$ cat src/rtl/pipe_if_stage_if.sv
// Instruction-memory read channel between the fetch stage (master) and imem (slave).
interface pipe_if_stage_if;
  logic        imem_rd;
  logic [31:0] imem_addr;
  logic [31:0] imem_rdata;
  logic        imem_ack;

  modport master (
    output imem_rd,
    output imem_addr,
    input  imem_rdata,
    input  imem_ack
  );

  modport slave (
    input  imem_rd,
    input  imem_addr,
    output imem_rdata,
    output imem_ack
  );
endinterface

$ cat src/rtl/pipe_if_stage.sv
// Instruction-fetch stage: PC, imem read handshake, IF/ID register, load-use hold
// and delayed-slot redirect with a pending target when no fetch completes.
module pipe_if_stage (
  input  logic                     clock,
  input  logic                     reset,
  input  logic                     wpcir,
  input  logic [1:0]               pcsource,
  input  logic [31:0]              bpc,
  input  logic [31:0]              rpc,
  input  logic [31:0]              jpc,
  pipe_if_stage_if.master          imem,
  output logic [31:0]              pc,
  output logic [31:0]              dinst,
  output logic [31:0]              dpc4,
  output logic                     dvalid
);

  localparam int unsigned XLEN = 32;

  typedef enum logic [1:0] {
    ST_IDLE = 2'd0,
    ST_REQ  = 2'd1,
    ST_HOLD = 2'd2
  } state_e;

  state_e            state_q;
  logic [XLEN-1:0]   pc_q;
  logic [XLEN-1:0]   dinst_q;
  logic [XLEN-1:0]   dpc4_q;
  logic              dvalid_q;
  logic [XLEN-1:0]   hold_q;
  logic              pend_q;
  logic [XLEN-1:0]   redir_q;
  logic              rd_q;

  logic [XLEN-1:0]   pc4_c;
  logic [XLEN-1:0]   target_c;
  logic              redir_live_c;
  logic [XLEN-1:0]   next_pc_c;
  logic              fetch_done_c;
  logic [XLEN-1:0]   fetch_word_c;

  // Next-PC selection: a stored redirect outranks the live one, pcsource only counts for a real instruction.
  always_comb begin
    pc4_c        = pc_q + XLEN'(4);
    target_c     = pc4_c;
    unique case (pcsource)
      2'b01:   target_c = bpc;
      2'b10:   target_c = rpc;
      2'b11:   target_c = jpc;
      default: target_c = pc4_c;
    endcase
    redir_live_c = dvalid_q && (pcsource != 2'b00);
    if (pend_q) begin
      next_pc_c = redir_q;
    end else if (redir_live_c) begin
      next_pc_c = target_c;
    end else begin
      next_pc_c = pc4_c;
    end
    fetch_done_c = wpcir && (((state_q == ST_REQ) && imem.imem_ack) || (state_q == ST_HOLD));
    fetch_word_c = (state_q == ST_HOLD) ? hold_q : imem.imem_rdata;
  end

  always_ff @(posedge clock) begin
    if (reset) begin
      state_q  <= ST_IDLE;
      pc_q     <= '0;
      dinst_q  <= '0;
      dpc4_q   <= '0;
      dvalid_q <= 1'b0;
      hold_q   <= '0;
      pend_q   <= 1'b0;
      redir_q  <= '0;
      rd_q     <= 1'b0;
    end else begin
      unique case (state_q)
        ST_IDLE: begin
          state_q <= ST_REQ;
          rd_q    <= 1'b1;
        end
        ST_REQ: begin
          if (imem.imem_ack && !wpcir) begin
            hold_q  <= imem.imem_rdata;
            state_q <= ST_HOLD;
            rd_q    <= 1'b0;
          end else if (!imem.imem_ack && wpcir) begin
            dinst_q  <= '0;
            dvalid_q <= 1'b0;
          end
        end
        ST_HOLD: begin
          if (wpcir) begin
            state_q <= ST_REQ;
            rd_q    <= 1'b1;
          end
        end
        default: begin
          state_q <= ST_IDLE;
          rd_q    <= 1'b0;
        end
      endcase

      if (fetch_done_c) begin
        dinst_q  <= fetch_word_c;
        dpc4_q   <= pc4_c;
        dvalid_q <= 1'b1;
        pc_q     <= next_pc_c;
      end

      // A redirect leaving ID without a completing fetch is parked for the next completion.
      if (fetch_done_c) begin
        pend_q <= 1'b0;
      end else if (redir_live_c && wpcir) begin
        pend_q  <= 1'b1;
        redir_q <= target_c;
      end
    end
  end

  assign imem.imem_rd   = rd_q;
  assign imem.imem_addr = pc_q;
  assign pc             = pc_q;
  assign dinst          = dinst_q;
  assign dpc4           = dpc4_q;
  assign dvalid         = dvalid_q;

endmodule

$ cat src/flat_wrapper.sv
// flat-port wrapper written by rule: the top's interface ports become plain ports
module pipe_if_stage_flat 
  (clock, reset, wpcir, pcsource, bpc, rpc, jpc, pc, dinst, dpc4, dvalid, imem_imem_rd, imem_imem_addr, imem_imem_rdata, imem_imem_ack);
  pipe_if_stage_if imem_i ();
  input  logic clock;
  input  logic reset;
  input  logic wpcir;
  input  logic [1:0] pcsource;
  input  logic [31:0] bpc;
  input  logic [31:0] rpc;
  input  logic [31:0] jpc;
  output logic [31:0] pc;
  output logic [31:0] dinst;
  output logic [31:0] dpc4;
  output logic dvalid;
  output wire logic [$bits(imem_i.imem_rd)-1:0] imem_imem_rd;
  output wire logic [$bits(imem_i.imem_addr)-1:0] imem_imem_addr;
  input wire logic [$bits(imem_i.imem_rdata)-1:0] imem_imem_rdata;
  input wire logic [$bits(imem_i.imem_ack)-1:0] imem_imem_ack;
  assign imem_imem_rd = imem_i.imem_rd;
  assign imem_imem_addr = imem_i.imem_addr;
  assign imem_i.imem_rdata = imem_imem_rdata;
  assign imem_i.imem_ack = imem_imem_ack;
  pipe_if_stage u_core (.clock(clock), .reset(reset), .wpcir(wpcir), .pcsource(pcsource), .bpc(bpc), .rpc(rpc), .jpc(jpc), .imem(imem_i), .pc(pc), .dinst(dinst), .dpc4(dpc4), .dvalid(dvalid));
endmodule
$ cat config.mk
export PLATFORM = ihp-sg13g2
export DESIGN_NAME = pipe_if_stage_flat
export DESIGN_NICKNAME = d
export VERILOG_FILES = /design/src/rtl/pipe_if_stage_if.sv /design/src/rtl/pipe_if_stage.sv /design/src/flat_wrapper.sv
export SDC_FILE = /design/constraint.sdc
export NUM_CORES = 1
export LEC_CHECK = 0
export ABC_AREA = 1
export BUFFER_PORTS_ARGS = -buffer_cell sg13g2_buf_2
export CORE_MARGIN = 30
export CORE_UTILIZATION = 25
export DETAILED_ROUTE_END_ITERATION = 10
export GPL_ROUTABILITY_DRIVEN = 0
export GPL_TIMING_DRIVEN = 0
export PLACE_DENSITY = 0.5
export RECOVER_POWER = 100
export SLEW_MARGIN = 20
export SYNTH_ARGS = -nofsm -noshare
export SYNTH_HDL_FRONTEND = slang
export SYNTH_SLANG_ARGS = --single-unit
$ cat constraint.sdc
create_clock -name clock -period 4.09 [get_ports clock]
set_clock_uncertainty 0.2 [all_clocks]
set_input_delay 0.2045 -clock clock [delete_from_list [all_inputs] [get_ports clock]]
set_output_delay 0.2045 -clock clock [all_outputs]
set_load 0.02 [all_outputs]
Word-level counts from Yosys, hierarchy flattened

Cells that the tools add are included.

Register bits after elaboration: 165
Input port bits: 134
Output and inout port bits: 130
Word-level logic and storage cells: 55

Add/sub/neg operators: 1
Eq/ne operators: 8
Mux-type cells: 18
Bitwise gates (word level): 1
Reductions and logical operators: 18

Operators with widths:

| operator                                                                | number |
|---|---|
| 32-bit 2-to-1 mux                                                       | 7 |
| 32-bit case mux with 3 select lines                                     | 1 |
| 32-bit by 3-bit adder with 32-bit output, second input constant         | 1 |
| 2-bit == test, second input constant                                    | 3 |
| 1-bit logical AND                                                       | 6 |
| 1-bit 2-to-1 mux                                                        | 6 |
| 2-bit case mux with 3 select lines                                      | 1 |
| 2-bit AND reduction                                                     | 3 |
| 2-bit nonzero test                                                      | 3 |
| 2-bit by 1-bit == test with 1-bit output, second input constant         | 2 |
| 2-bit 2-to-1 mux                                                        | 2 |
| 2-bit inequality test, second input constant                            | 2 |
| 1-bit case mux with 3 select lines                                      | 1 |
| 3-bit AND reduction                                                     | 1 |
| 1-bit logical NOT                                                       | 2 |
| 2-bit logical NOT                                                       | 1 |
| 2-bit by 1-bit inequality test with 1-bit output, second input constant | 1 |
| 2-bit OR reduction                                                      | 1 |
| 1-bit logical OR                                                        | 1 |
| 1-bit NOT                                                               | 1 |

Logic depth before layout (Yosys ltp)

Gate-level depths: netlist of the first run.

Word-level depth: 6
Gate-level depth with buffers: 17
Depth with buffers taken out: 15

Worst setup path before layout of the first run

OpenSTA, ideal clock, no wires.

Path type: register to register
From: reg u_core.pc_q[2], in the netlist u_core.imem.imem_addr[2]
To: reg u_core.pc_q[30], in the netlist u_core.imem.imem_addr[30]
Library setup time: 119 ps
Arrival: 1847 ps
Required time: 3771 ps
Path slack: 1925 ps
Cell stages (with the launch flop): 15
Buffers on the path: 2
Period minus slack after synthesis: 2165 ps
Path through: dfrbpq_1 -> nand3_1 -> buf_4 -> nor3_2 -> nand4_1 -> nor3_2 -> nand4_1 -> buf_4 -> nor3_2 -> nand3_1 -> nand2b_2 -> nand3_1 -> a21oi_2 -> nor2_1 -> nor2_2

Cells in the longest elaborated chain, start to end: 4

RTL lines:

| item                                       | line                 | text |
|---|---|---|
| start, declared                            | pipe_if_stage.sv:27  | `logic [XLEN-1:0] pc_q;` |
| start signal, assigned                     | pipe_if_stage.sv:108 | `pc_q <= next_pc_c;` |
| 32-bit by 3-bit adder with 32-bit output * | pipe_if_stage.sv:45  | `pc4_c = pc_q + XLEN'(4);` |
| 32-bit case mux with 3 select lines        | pipe_if_stage.sv:47  | `unique case (pcsource)` |
| 32-bit 2-to-1 mux *                        | pipe_if_stage.sv:56  | `end else if (redir_live_c) begin` |
| 32-bit 2-to-1 mux *                        | pipe_if_stage.sv:54  | `if (pend_q) begin` |

Every way passes the cells marked *; elsewhere a longest branch is shown, timed or not.
A chain may end at the register's enable or synchronous reset.

Worst setup path after layout of the first run

From: reg u_core.pc_q[2], in the netlist u_core.imem.imem_addr[2]
To: reg u_core.pc_q[31], in the netlist u_core.imem.imem_addr[31]

The elaborated chain is that of the path after synthesis.

==> results of run 1 <==
-- sequential cells by signal, indices dropped and copies added, names as in the netlist --
signal                 count
u_core.dpc4               32
u_core.imem.imem_addr     32
u_core.dinst              32
u_core.dvalid              1
u_core.redir_q            32
u_core.pend_q              1
u_core.hold_q             32
u_core.state_q             2
-- cell usage after synthesis --
cell      number
dfrbpq_1     164
o21ai_1      154
a21oi_1      151
inv_1        123
buf_1        101
nand2_1      101
nor2_1        77
nand3_1       65
a221oi_1      38
nor2b_1       26
a22oi_1       25
and2_1        15
xnor2_1        9
buf_4          8
nand2b_1       8
nand4_1        6
buf_8          4
nor3_2         3
a21o_1         2
a21oi_2        2
and3_1         2
nand2b_2       2
nor4_1         2
xor2_1         2
buf_2          1
nand2_2        1
nand3b_1       1
nor2_2         1
nor2b_2        1
nor3_1         1
tiehi          1
-- critical path: cells and delay by family, from the launching register on --
kind,cells,cell delay [ps]
AND/OR/NAND/NOR,11,2230
AO/OA/AOI/OAI,1,80
buffers and inverters,2,300
flip-flops,1,260
-- worst max-delay path by stage --
stage	start	to	slack, ps	cells past startpoint
2_1_floorplan	u_core.imem.imem_addr[2]$_SDFFE_PP0P_	u_core.imem.imem_addr[30]$_SDFFE_PP0P_	1920	14
3_3_place_gp	u_core.imem.imem_addr[2]$_SDFFE_PP0P_	u_core.imem.imem_addr[24]$_SDFFE_PP0P_	1380	16
3_5_place_dp	u_core.state_q[0]$_SDFFE_PP0P_	u_core.dinst[28]$_SDFFE_PP0P_	1310	13
4_1_cts	u_core.state_q[0]$_SDFFE_PP0P_	u_core.dinst[28]$_SDFFE_PP0P_	1300	13
5_1_grt	u_core.imem.imem_addr[2]$_SDFFE_PP0P_	u_core.imem.imem_addr[30]$_SDFFE_PP0P_	560	14
6_report	u_core.imem.imem_addr[2]$_SDFFE_PP0P_	u_core.imem.imem_addr[31]$_SDFFE_PP0P_	890	14
-- routing by layer --
metal   routed length [µm]  up-vias  global-route usage [%]
Metal5                   0        -                       0
Metal4                1470        0                   0.147
Metal3               27800      198                    13.1
Metal2               29700     4426                    18.4
Metal1                   -     4935                       -
-- timing repair --
action,CTS,global route
setup endpoints to repair,0,0
endpoints found under the hold margin,103,0
hold buffers,83,0
-- metrics by stage --
step	worst slack [ps]	cells	utilization [%]
2_1_floorplan	1920	1260	-
3_3_place_gp	1380	1522	31.1
3_5_place_dp	1310	1595	31.9
4_1_cts	1300	1731	36.5
5_1_grt	557	1731	36.0
6_report	895	1731	36.0
-- power by group through the flow --
stage | logic (mW) | registers (mW) | clock network (mW)
after floorplan | 0.185 | 2.32 | 0
after global placement | 0.382 | 2.31 | 0
after detailed placement | 0.404 | 2.31 | 0
after CTS | 0.468 | 2.29 | 1.75
after global routing | 0.498 | 2.29 | 1.82
final | 0.451 | 2.29 | 1.73
-- layout make-up --
cell class	count	area share, %
flip-flops and latches	164	35.4
multi-input cells	695	28.0
repair buffers	418	17.7
clock buffers	49	6.62
tie cells	164	5.24
plain buffers	114	4.06
inverters	123	2.95
clock inverters	4	0.0958
-- kinds of logic (layout without fill, tap and decap cells) --
kind of cell / count (synthesis) / count (layout) / share of synthesized area (%)
flip-flops: 164 / 164 / 50.1
other: 1 / 164 / 0.0452
XOR/XNOR: 11 / 11 / 0.995
AO/OA/AOI/OAI: 372 / 372 / 22.7
buffers and inverters: 237 / 708 / 10.1
AND/OR/NAND/NOR: 312 / 312 / 16.0
==> impl_metrics.ini, run 1 <==
[outcome]
status = finished with violations
violations = fanout limit

[cells_and_area]
final_cell_mix = buf_1, dfrbpq_1, tiehi, o21ai_1, a21oi_1
seqCellArea_um2 = 8030
multi_input_area_um2 = 6360
area.growth.synth_to_final_pct = 41.7
antenna_cells = 0
drive_gt1_share_pct = 11.3
nNetsFinal = 1863
nFillCells = 4244
fin_area_um2 = 22700
final_common_cell = buf_1

[timing]
finalHoldViolations = 0
fmax_mhz = 313
worst_pin_slew_ps = 473
drv_fanout = 1
tns_ps = 0
period_needed_ps = 3200
hold_slack_ps = 9.46
min_period_over_period_pct = 78.1
rsz0062_at_grt = false
slew_viol_final = 0
slew_headroom_pct = 81.1
setup_viol = 0

[global_route]
grt_pass1_wl_um = 82400
antenna_found_initial = 0
grt_pass1_vias = 9844
grt_max_degree = 17
grt_overflow = 0
grt_use_total_pct = 7.78

[floorplan]
io_pins = 264
coreArea_um2 = 63100
die_width_um = 313
start_util_pct = 25.4
dieHeight_um = 313
taps = 0
die-area_um2 = 98200
rows = 66

[detailed_routing]
wl_per_cell_um = 34.1
ant_nets = 0
drcViolationCount = 0
drt_iter0_markers = 443
vias = 9559
drtPass1Iterations = 4
vias_per_cell = 5.52
drt-total-wl_um = 59000

[yosys]
ys_ff_latch = 164
synthCells = 1097
avgSynthCellArea_um2 = 14.6
synth.top_cells.by_area = dfrbpq_1, o21ai_1, a21oi_1
yosys.area.top_type = dfrbpq_1
yosysSeqAreaShare_pct = 50.1
syn_area_um2 = 16000
synth_top_cell_area_share_pct = 50.1
yosys_warnings = 1
synth_cell_type_count = 31

[critical_path]
start_kind = flop
cp_common_cell = nand3_1
critical_path.endpoint_type = flop
path_cells = nand3_1 > buf_1 > nor3_1 > nand4_1 > nor3_1 > nand4_1 > buf_1 > nor3_2 > nand3_1 > nand2_1 > nand3_1 > a21oi_2 > nor2_1 > nor2b_2
path_max_fanout = 7
reg2reg_to = u_core.imem.imem_addr[31]$_SDFFE_PP0P_
worstRegToRegCells = 14
slowest_stage = nor3_1
cp.arrival_ps = 3250
crit_type = flop to flop
slowest_delay_ps = 390
crit_required_ps = 4150
timing.reg2reg.setup_slack_ps = 890
reg2reg_from = u_core.imem.imem_addr[2]$_SDFFE_PP0P_

[clock_network]
cts_root_buf = buf_8
cts_tree = done
clkSlewWorstSetupHoldPaths_ps = 30
cts_resized = 0
htree_levels = 5
post-cts-setup-buffers = 0
clk_path_buf_depth = 3
cts_buffers = 49
cts.sinks = 164
clkLatencyLatePin_ps = 380

[power_and_ir_drop]
pwr-share-clk_pct = 38.7
p_int_mw = 3.61
pwr-share-seq_pct = 51.2
combPwrFrac_pct = 10.1
power_switching_uw = 859
cellLeakagePower_nw = 2620
peakVddDrop_mv = 3.27
power_mw = 4.47
swShare_pct = 19.2
powerDensity_nw_per_um2 = 197

[job]
maxCapViolCount = 0

[placed_design]
io_buffers = 262
place_area_um2 = 20100
dpl.hpwl_um = 48800

[min_path]
hold_path_startpoint = rpc[19]
hold_class = input port to flop
min_to = u_core.redir_q[19]$_SDFFE_PP0P_
whs_path_depth = 5
Note: power is estimated with default switching activity, not from simulation.
==> run 2: changes to the inputs <==
--- a/config.mk
+++ b/config.mk
@@ -5,14 +5,14 @@
 export SDC_FILE = /design/constraint.sdc
 export NUM_CORES = 1
 export LEC_CHECK = 0
-export ABC_AREA = 1
+export ABC_AREA = 0
 export BUFFER_PORTS_ARGS = -buffer_cell sg13g2_buf_2
 export CORE_MARGIN = 30
 export CORE_UTILIZATION = 25
 export DETAILED_ROUTE_END_ITERATION = 10
 export GPL_ROUTABILITY_DRIVEN = 0
 export GPL_TIMING_DRIVEN = 0
-export PLACE_DENSITY = 0.5
+export PLACE_DENSITY = 0.49
 export RECOVER_POWER = 100
 export SLEW_MARGIN = 20
 export SYNTH_ARGS = -nofsm -noshare
==> constraint.sdc (replaced) <==
create_clock -name clock -period 3 [get_ports clock]
set_clock_uncertainty 0.2 [all_clocks]
set_input_delay 0.15 -clock clock [delete_from_list [all_inputs] [get_ports clock]]
set_output_delay 0.15 -clock clock [all_outputs]
set_load 0.02 [all_outputs]
==> run 2 against run 1 <==
The run still ends with fanout limit unresolved. First-iteration DRC count is 21% higher. Global-route usage is 0.14 points higher. Via count is 5.1% higher. Flip-flop and latch count stayed put. Total power is 37% higher. Clock-buffer cell count stayed put. Combinational power is 46% higher. Worst setup slack worse by 460 ps.
==> impl_metrics.ini, run 2 <==
[clock_network]
clk_path_buf_depth = 3
hold_buffers = 81
htree_levels = 5
cts_resized = 0
post-cts-setup-buffers = 0
cts_root_buf = buf_8
cts_tree = done
cts_buffers = 49
cts.sinks = 164
clkLatencyLatePin_ps = 390
clkSlewWorstSetupHoldPaths_ps = 30

[yosys]
synthCells = 1106
synthTopCellsByCount = dfrbpq_1, nand2_1, buf_1
syn_area_um2 = 17600
yosys.area.top_type = dfrbpq_1
synth.top_cells.by_area = dfrbpq_1, mux2_1, nand2_1
synth_top_cell_area_share_pct = 45.6
avgSynthCellArea_um2 = 15.9
ys_ff_latch = 164
ys.flop_type = dfrbpq_1
synth.most_common_cell = dfrbpq_1
synth_cell_type_count = 34
yosysSeqAreaShare_pct = 45.6
yosys_warnings = 1

[cells_and_area]
antenna_cells = 0
drive_gt1_share_pct = 12.1
final_cells = 1741
area.growth.synth_to_final_pct = 37.8
final_cell_mix = buf_1, dfrbpq_1, tiehi, buf_2, nand2_1
fin_util_pct = 34.6
final_common_cell = buf_1
nNetsFinal = 1873

[critical_path]
reg2reg_to = u_core.imem.imem_addr[17]$_SDFFE_PP0P_
path_cells = buf_2 > buf_2 > buf_1 > buf_1 > buf_1 > buf_2 > buf_1 > mux4_1 > dlygate4sd3_1 > nand2_1 > a21oi_1
crit_required_ps = 3060
worstRegToRegCells = 10
slowest_delay_ps = 430
critical_path.endpoint_type = flop
cp.arrival_ps = 2630
crit_type = input port to flop
start_kind = input port
path_max_fanout = 8
reg2reg_from = u_core.state_q[0]$_SDFFE_PP0P_
timing.reg2reg.setup_slack_ps = 580
slowest_stage = dlygate4sd3_1
cp_common_cell = buf_1

[detailed_routing]
drt-total-wl_um = 65000
vias_per_cell = 5.77
vias = 10000
drt_iter0_markers = 538
wl_per_cell_um = 37.3
drcViolationCount = 0
ant_nets = 0
drtPass1Iterations = 5

[floorplan]
start_util_pct = 25.1
die-area_um2 = 106000
rows = 70
dieHeight_um = 325
coreArea_um2 = 70100
io_pins = 264
die_width_um = 325
taps = 0

[timing]
timing.final.ws_setup_ps = 433
rsz0062_at_grt = false
drv_fanout = 1
min_period_over_period_pct = 85.6
setup_viol = 0
hold_slack_ps = 31.4
period_needed_ps = 2570
fmax_mhz = 390
tns_ps = 0
worst_pin_slew_ps = 494
slew_viol_final = 0
finalHoldViolations = 0
slew_headroom_pct = 80.3

[global_route]
grt_overflow = 0
grt_pass1_wl_um = 91000
gr-usage-metal3_pct = 13.0
grt_busiest_layer = Metal2
grt_pass1_vias = 10600
metal2_usage_pct = 19.1
grt_max_degree = 17
antenna_found_initial = 0
grt_use_total_pct = 7.92
grt.metal4_usage_pct = 0.211

[min_path]
min_to = u_core.redir_q[8]$_SDFFE_PP0P_
hold_class = input port to flop
whs_path_depth = 5
hold_path_startpoint = rpc[8]

[outcome]
status = finished with violations
violations = fanout limit

[placed_design]
dpl.hpwl_um = 53400
io_buffers = 261
placed_cells = 1607
place_ws_ps = 119

[power_and_ir_drop]
peakVddDrop_mv = 5.64
cellLeakagePower_nw = 2980
powerDensity_nw_per_um2 = 253

[job]
maxCapViolCount = 0
[run 2: cell count changes after synthesis, sizes merged, moves of 22 or more]
cell,previous run,this run
inv,123,27
nor3,4,56
o21ai,154,75
mux2,0,72
and2,15,55
a21oi,153,90
nand3,65,28
buf,114,136
a21o,2,45
[run 2: how the worst max path moves through the flow]
| stage | from | end | cells past startpoint |
|---|---|---|---|
| after floorplan | u_core.imem.imem_addr[10]$_SDFFE_PP0P_ | u_core.imem.imem_addr[31]$_SDFFE_PP0P_ | 7 |
| after global placement | pcsource[1] | u_core.imem.imem_addr[15]$_SDFFE_PP0P_ | 9 |
| after detailed placement | pcsource[1] | u_core.imem.imem_addr[15]$_SDFFE_PP0P_ | 12 |
| after CTS | pcsource[1] | u_core.redir_q[0]$_SDFFE_PP0P_ | 11 |
| after global routing | pcsource[1] | u_core.redir_q[1]$_SDFFE_PP0P_ | 11 |
| final | pcsource[1] | u_core.redir_q[0]$_SDFFE_PP0P_ | 11 |
[run 2: kinds of logic after synthesis]
kind of cell	synth area share, %
AOI/OAI and AO/OA	15.3
xor gates and xnor gates	1.81
buffers and inverters	7.95
DFF	45.6
muxes	8.50
other	0.0412
and+or+nand+nor	20.8
[run 2: final cells by class]
cell class,count,area [µm²]
Tie cell,164,1190
Multi-Input combinational cell,778,8150
Timing Repair Buffer,419,4010
Inverter,27,147
Clock inverter,4,21.8
Sequential cell,164,8030
Buffer,136,1190
Clock buffer,49,1500
Fill cell,4709,45900
[run 2: power breakdown]
| part | total, mW | switching (mW) | internal, mW |
|---|---|---|---|
| registers | 3.10 | 0.0373 | 3.06 |
| clock network | 2.38 | 0.785 | 1.59 |
| logic | 0.660 | 0.377 | 0.282 |
| total | 6.14 | 1.20 | 4.94 |
[run 2: worst max-delay path, delay by kind of cell]
kind,cells,cell delay (ps)
AO/OA/AOI/OAI,1,60
buffers and inverters,8,1990
multiplexers,1,380
AND/OR/NAND/NOR,1,50
[run 2: through the flow]
stage          instance area (µm²)  total power [mW]
2_1_floorplan                18800              3.44
3_3_place_gp                 21200              3.71
3_5_place_dp                 21700              3.74
4_1_cts                      24600              6.19
5_1_grt                      24300              6.34
6_report                     24300              6.14
[run 2: routing by layer]
layer	vias up	wire length, µm	share of wire (%)
Metal1	5069	-	-
Metal5	-	0	0
Metal3	274	29500	45
Metal2	4701	33500	52
Metal4	0	1970	3.0
==> run 3: changes to the inputs <==
--- a/config.mk
+++ b/config.mk
@@ -7,12 +7,14 @@
 export LEC_CHECK = 0
 export ABC_AREA = 0
 export BUFFER_PORTS_ARGS = -buffer_cell sg13g2_buf_2
+export CELL_PAD_IN_SITES_DETAIL_PLACEMENT = 1
+export CELL_PAD_IN_SITES_GLOBAL_PLACEMENT = 2
 export CORE_MARGIN = 30
 export CORE_UTILIZATION = 25
 export DETAILED_ROUTE_END_ITERATION = 10
 export GPL_ROUTABILITY_DRIVEN = 0
 export GPL_TIMING_DRIVEN = 0
-export PLACE_DENSITY = 0.49
+export PLACE_DENSITY = 0.67
 export RECOVER_POWER = 100
 export SLEW_MARGIN = 20
 export SYNTH_ARGS = -nofsm -noshare
==> run 3 against run 2 <==
The run still ends with fanout limit unresolved. Total power grew 0.26%. Sequential power barely moved. Clock power is essentially flat. First-iteration DRC count rose by 0.56%. Routed wire length rose by 7.1%. Utilization decreased by 0.13 points. Largest cell class unchanged. Largest power group unchanged.
==> impl_metrics.ini, run 3 (same netlist as run 2, synthesis figures left out) <==
[outcome]
status = finished with violations
violations = fanout limit

[cells_and_area]
drive_gt1_share_pct = 12.2
multi_input_area_um2 = 8160
final_cell_mix = buf_1, dfrbpq_1, tiehi, buf_2, nand2_1
fin_util_pct = 34.5
nFillCells = 5198
nNetsFinal = 1867
area.growth.synth_to_final_pct = 37.3
final_cells = 1735
antenna_cells = 0
seqCellArea_um2 = 8030
final_common_cell = buf_1

[critical_path]
cp.arrival_ps = 2720
crit_required_ps = 3040
start_kind = input port
reg2reg_from = u_core.state_q[1]$_SDFFE_PP0P_
worstRegToRegCells = 10
crit_type = input port to flop
critical_path.endpoint_type = flop
startpoint = pcsource[1]
path_max_fanout = 8

[global_route]
grt_pass1_vias = 10800
grt_max_degree = 17
grt_pass1_wl_um = 97000
grt_overflow = 0
antenna_found_initial = 0
grt_use_total_pct = 8.50

[placed_design]
dpl.hpwl_um = 56800
placed_cells = 1607
io_buffers = 261

[job]
maxCapViolCount = 0

[power_and_ir_drop]
peakVddDrop_mv = 14.2
powerDensity_nw_per_um2 = 255
cellLeakagePower_nw = 2850

[min_path]
hold_path_startpoint = rpc[19]
hold_class = input port to flop
whs_path_depth = 4

[timing]
hold_slack_ps = 11.8
rsz0062_at_grt = false
setup_viol = 0
fmax_mhz = 373
drv_fanout = 1
finalHoldViolations = 0
slew_headroom_pct = 77.2
period_needed_ps = 2680
slew_viol_final = 0
worst_pin_slew_ps = 571
min_period_over_period_pct = 89.5

[floorplan]
io_pins = 264
die_width_um = 325
start_util_pct = 25.1
die-area_um2 = 106000
dieHeight_um = 325
rows = 70
taps = 0
coreArea_um2 = 70100

[detailed_routing]
drcViolationCount = 0
vias = 9972
vias_per_cell = 5.75
drtPass1Iterations = 4
drt_iter0_markers = 541
drt-total-wl_um = 69600
wl_per_cell_um = 40.1
ant_nets = 0

[clock_network]
cts_buffers = 49
post-cts-setup-buffers = 0
clk_path_buf_depth = 3
cts_resized = 0
cts.sinks = 164
clkLatencyLatePin_ps = 380
htree_levels = 5
cts_root_buf = buf_8
cts_tree = done
clkSlewWorstSetupHoldPaths_ps = 30
==> run 3: metal layers <==
| layer | track usage, % | up-vias | share of wire [%] | routed length [µm] |
|---|---|---|---|---|
| Metal4 | 0.270 | 4 | 2.6 | 1840 |
| Metal1 | - | 5069 | - | - |
| Metal3 | 13.4 | 189 | 44 | 30400 |
| Metal2 | 21.1 | 4710 | 54 | 37400 |
| Metal5 | 0 | - | 0.036 | 25 |
==> run 3: worst max-delay path, cell delays in order <==
cell and delay (ps):
buf_2 70, buf_2 110, buf_1 230, buf_2 180, buf_1 350, buf_2 230
buf_1 470, mux4_1 290, dlygate4sd3_1 400, a21oi_1 80, nor4_1 140
==> run 3: what timing repair did <==
| item | 4_1_cts | 5_1_grt |
|---|---|---|
| hold endpoints to repair | 98 | 0 |
| endpoints found under the setup margin | 0 | 0 |
| hold buffers | 75 | 0 |
==> run 3: area by class of cell <==
class,count,area share [%]
multi-input cells,778,33.8
inverters,27,0.608
tie cells,164,4.93
plain buffers,136,4.91
clock buffers,49,6.23
clock inverters,4,0.0901
flip-flops and latches,164,33.3
repair buffers,413,16.2
==> run 3: final timing paths <==
path	endpoint	slack [ps]
worst max-delay path	u_core.imem.imem_addr[2]$_SDFFE_PP0P_	320
worst min-delay path	u_core.redir_q[19]$_SDFFE_PP0P_	10
worst max register to register	u_core.imem.imem_addr[0]$_SDFFE_PP0P_	540
worst min register to register	u_core.dpc4[2]$_SDFFE_PP0P_	90
==> run 3: report_power, final <==
part	internal (mW)	switching, mW
sequential	3.06	0.0383
clock	1.59	0.796
combinational	0.277	0.388
==> run 3: metrics by stage <==
stage,setup WS [ps],total power [mW],TNS (ps),cell area [µm²]
after floorplan,1330,3.44,0,18800
after global placement,746,3.72,0,21200
after detailed placement,-56.0,3.75,-56.0,21700
after CTS,174,6.21,0,24500
after global routing,38.1,6.35,0,24200
final,316,6.15,0,24200
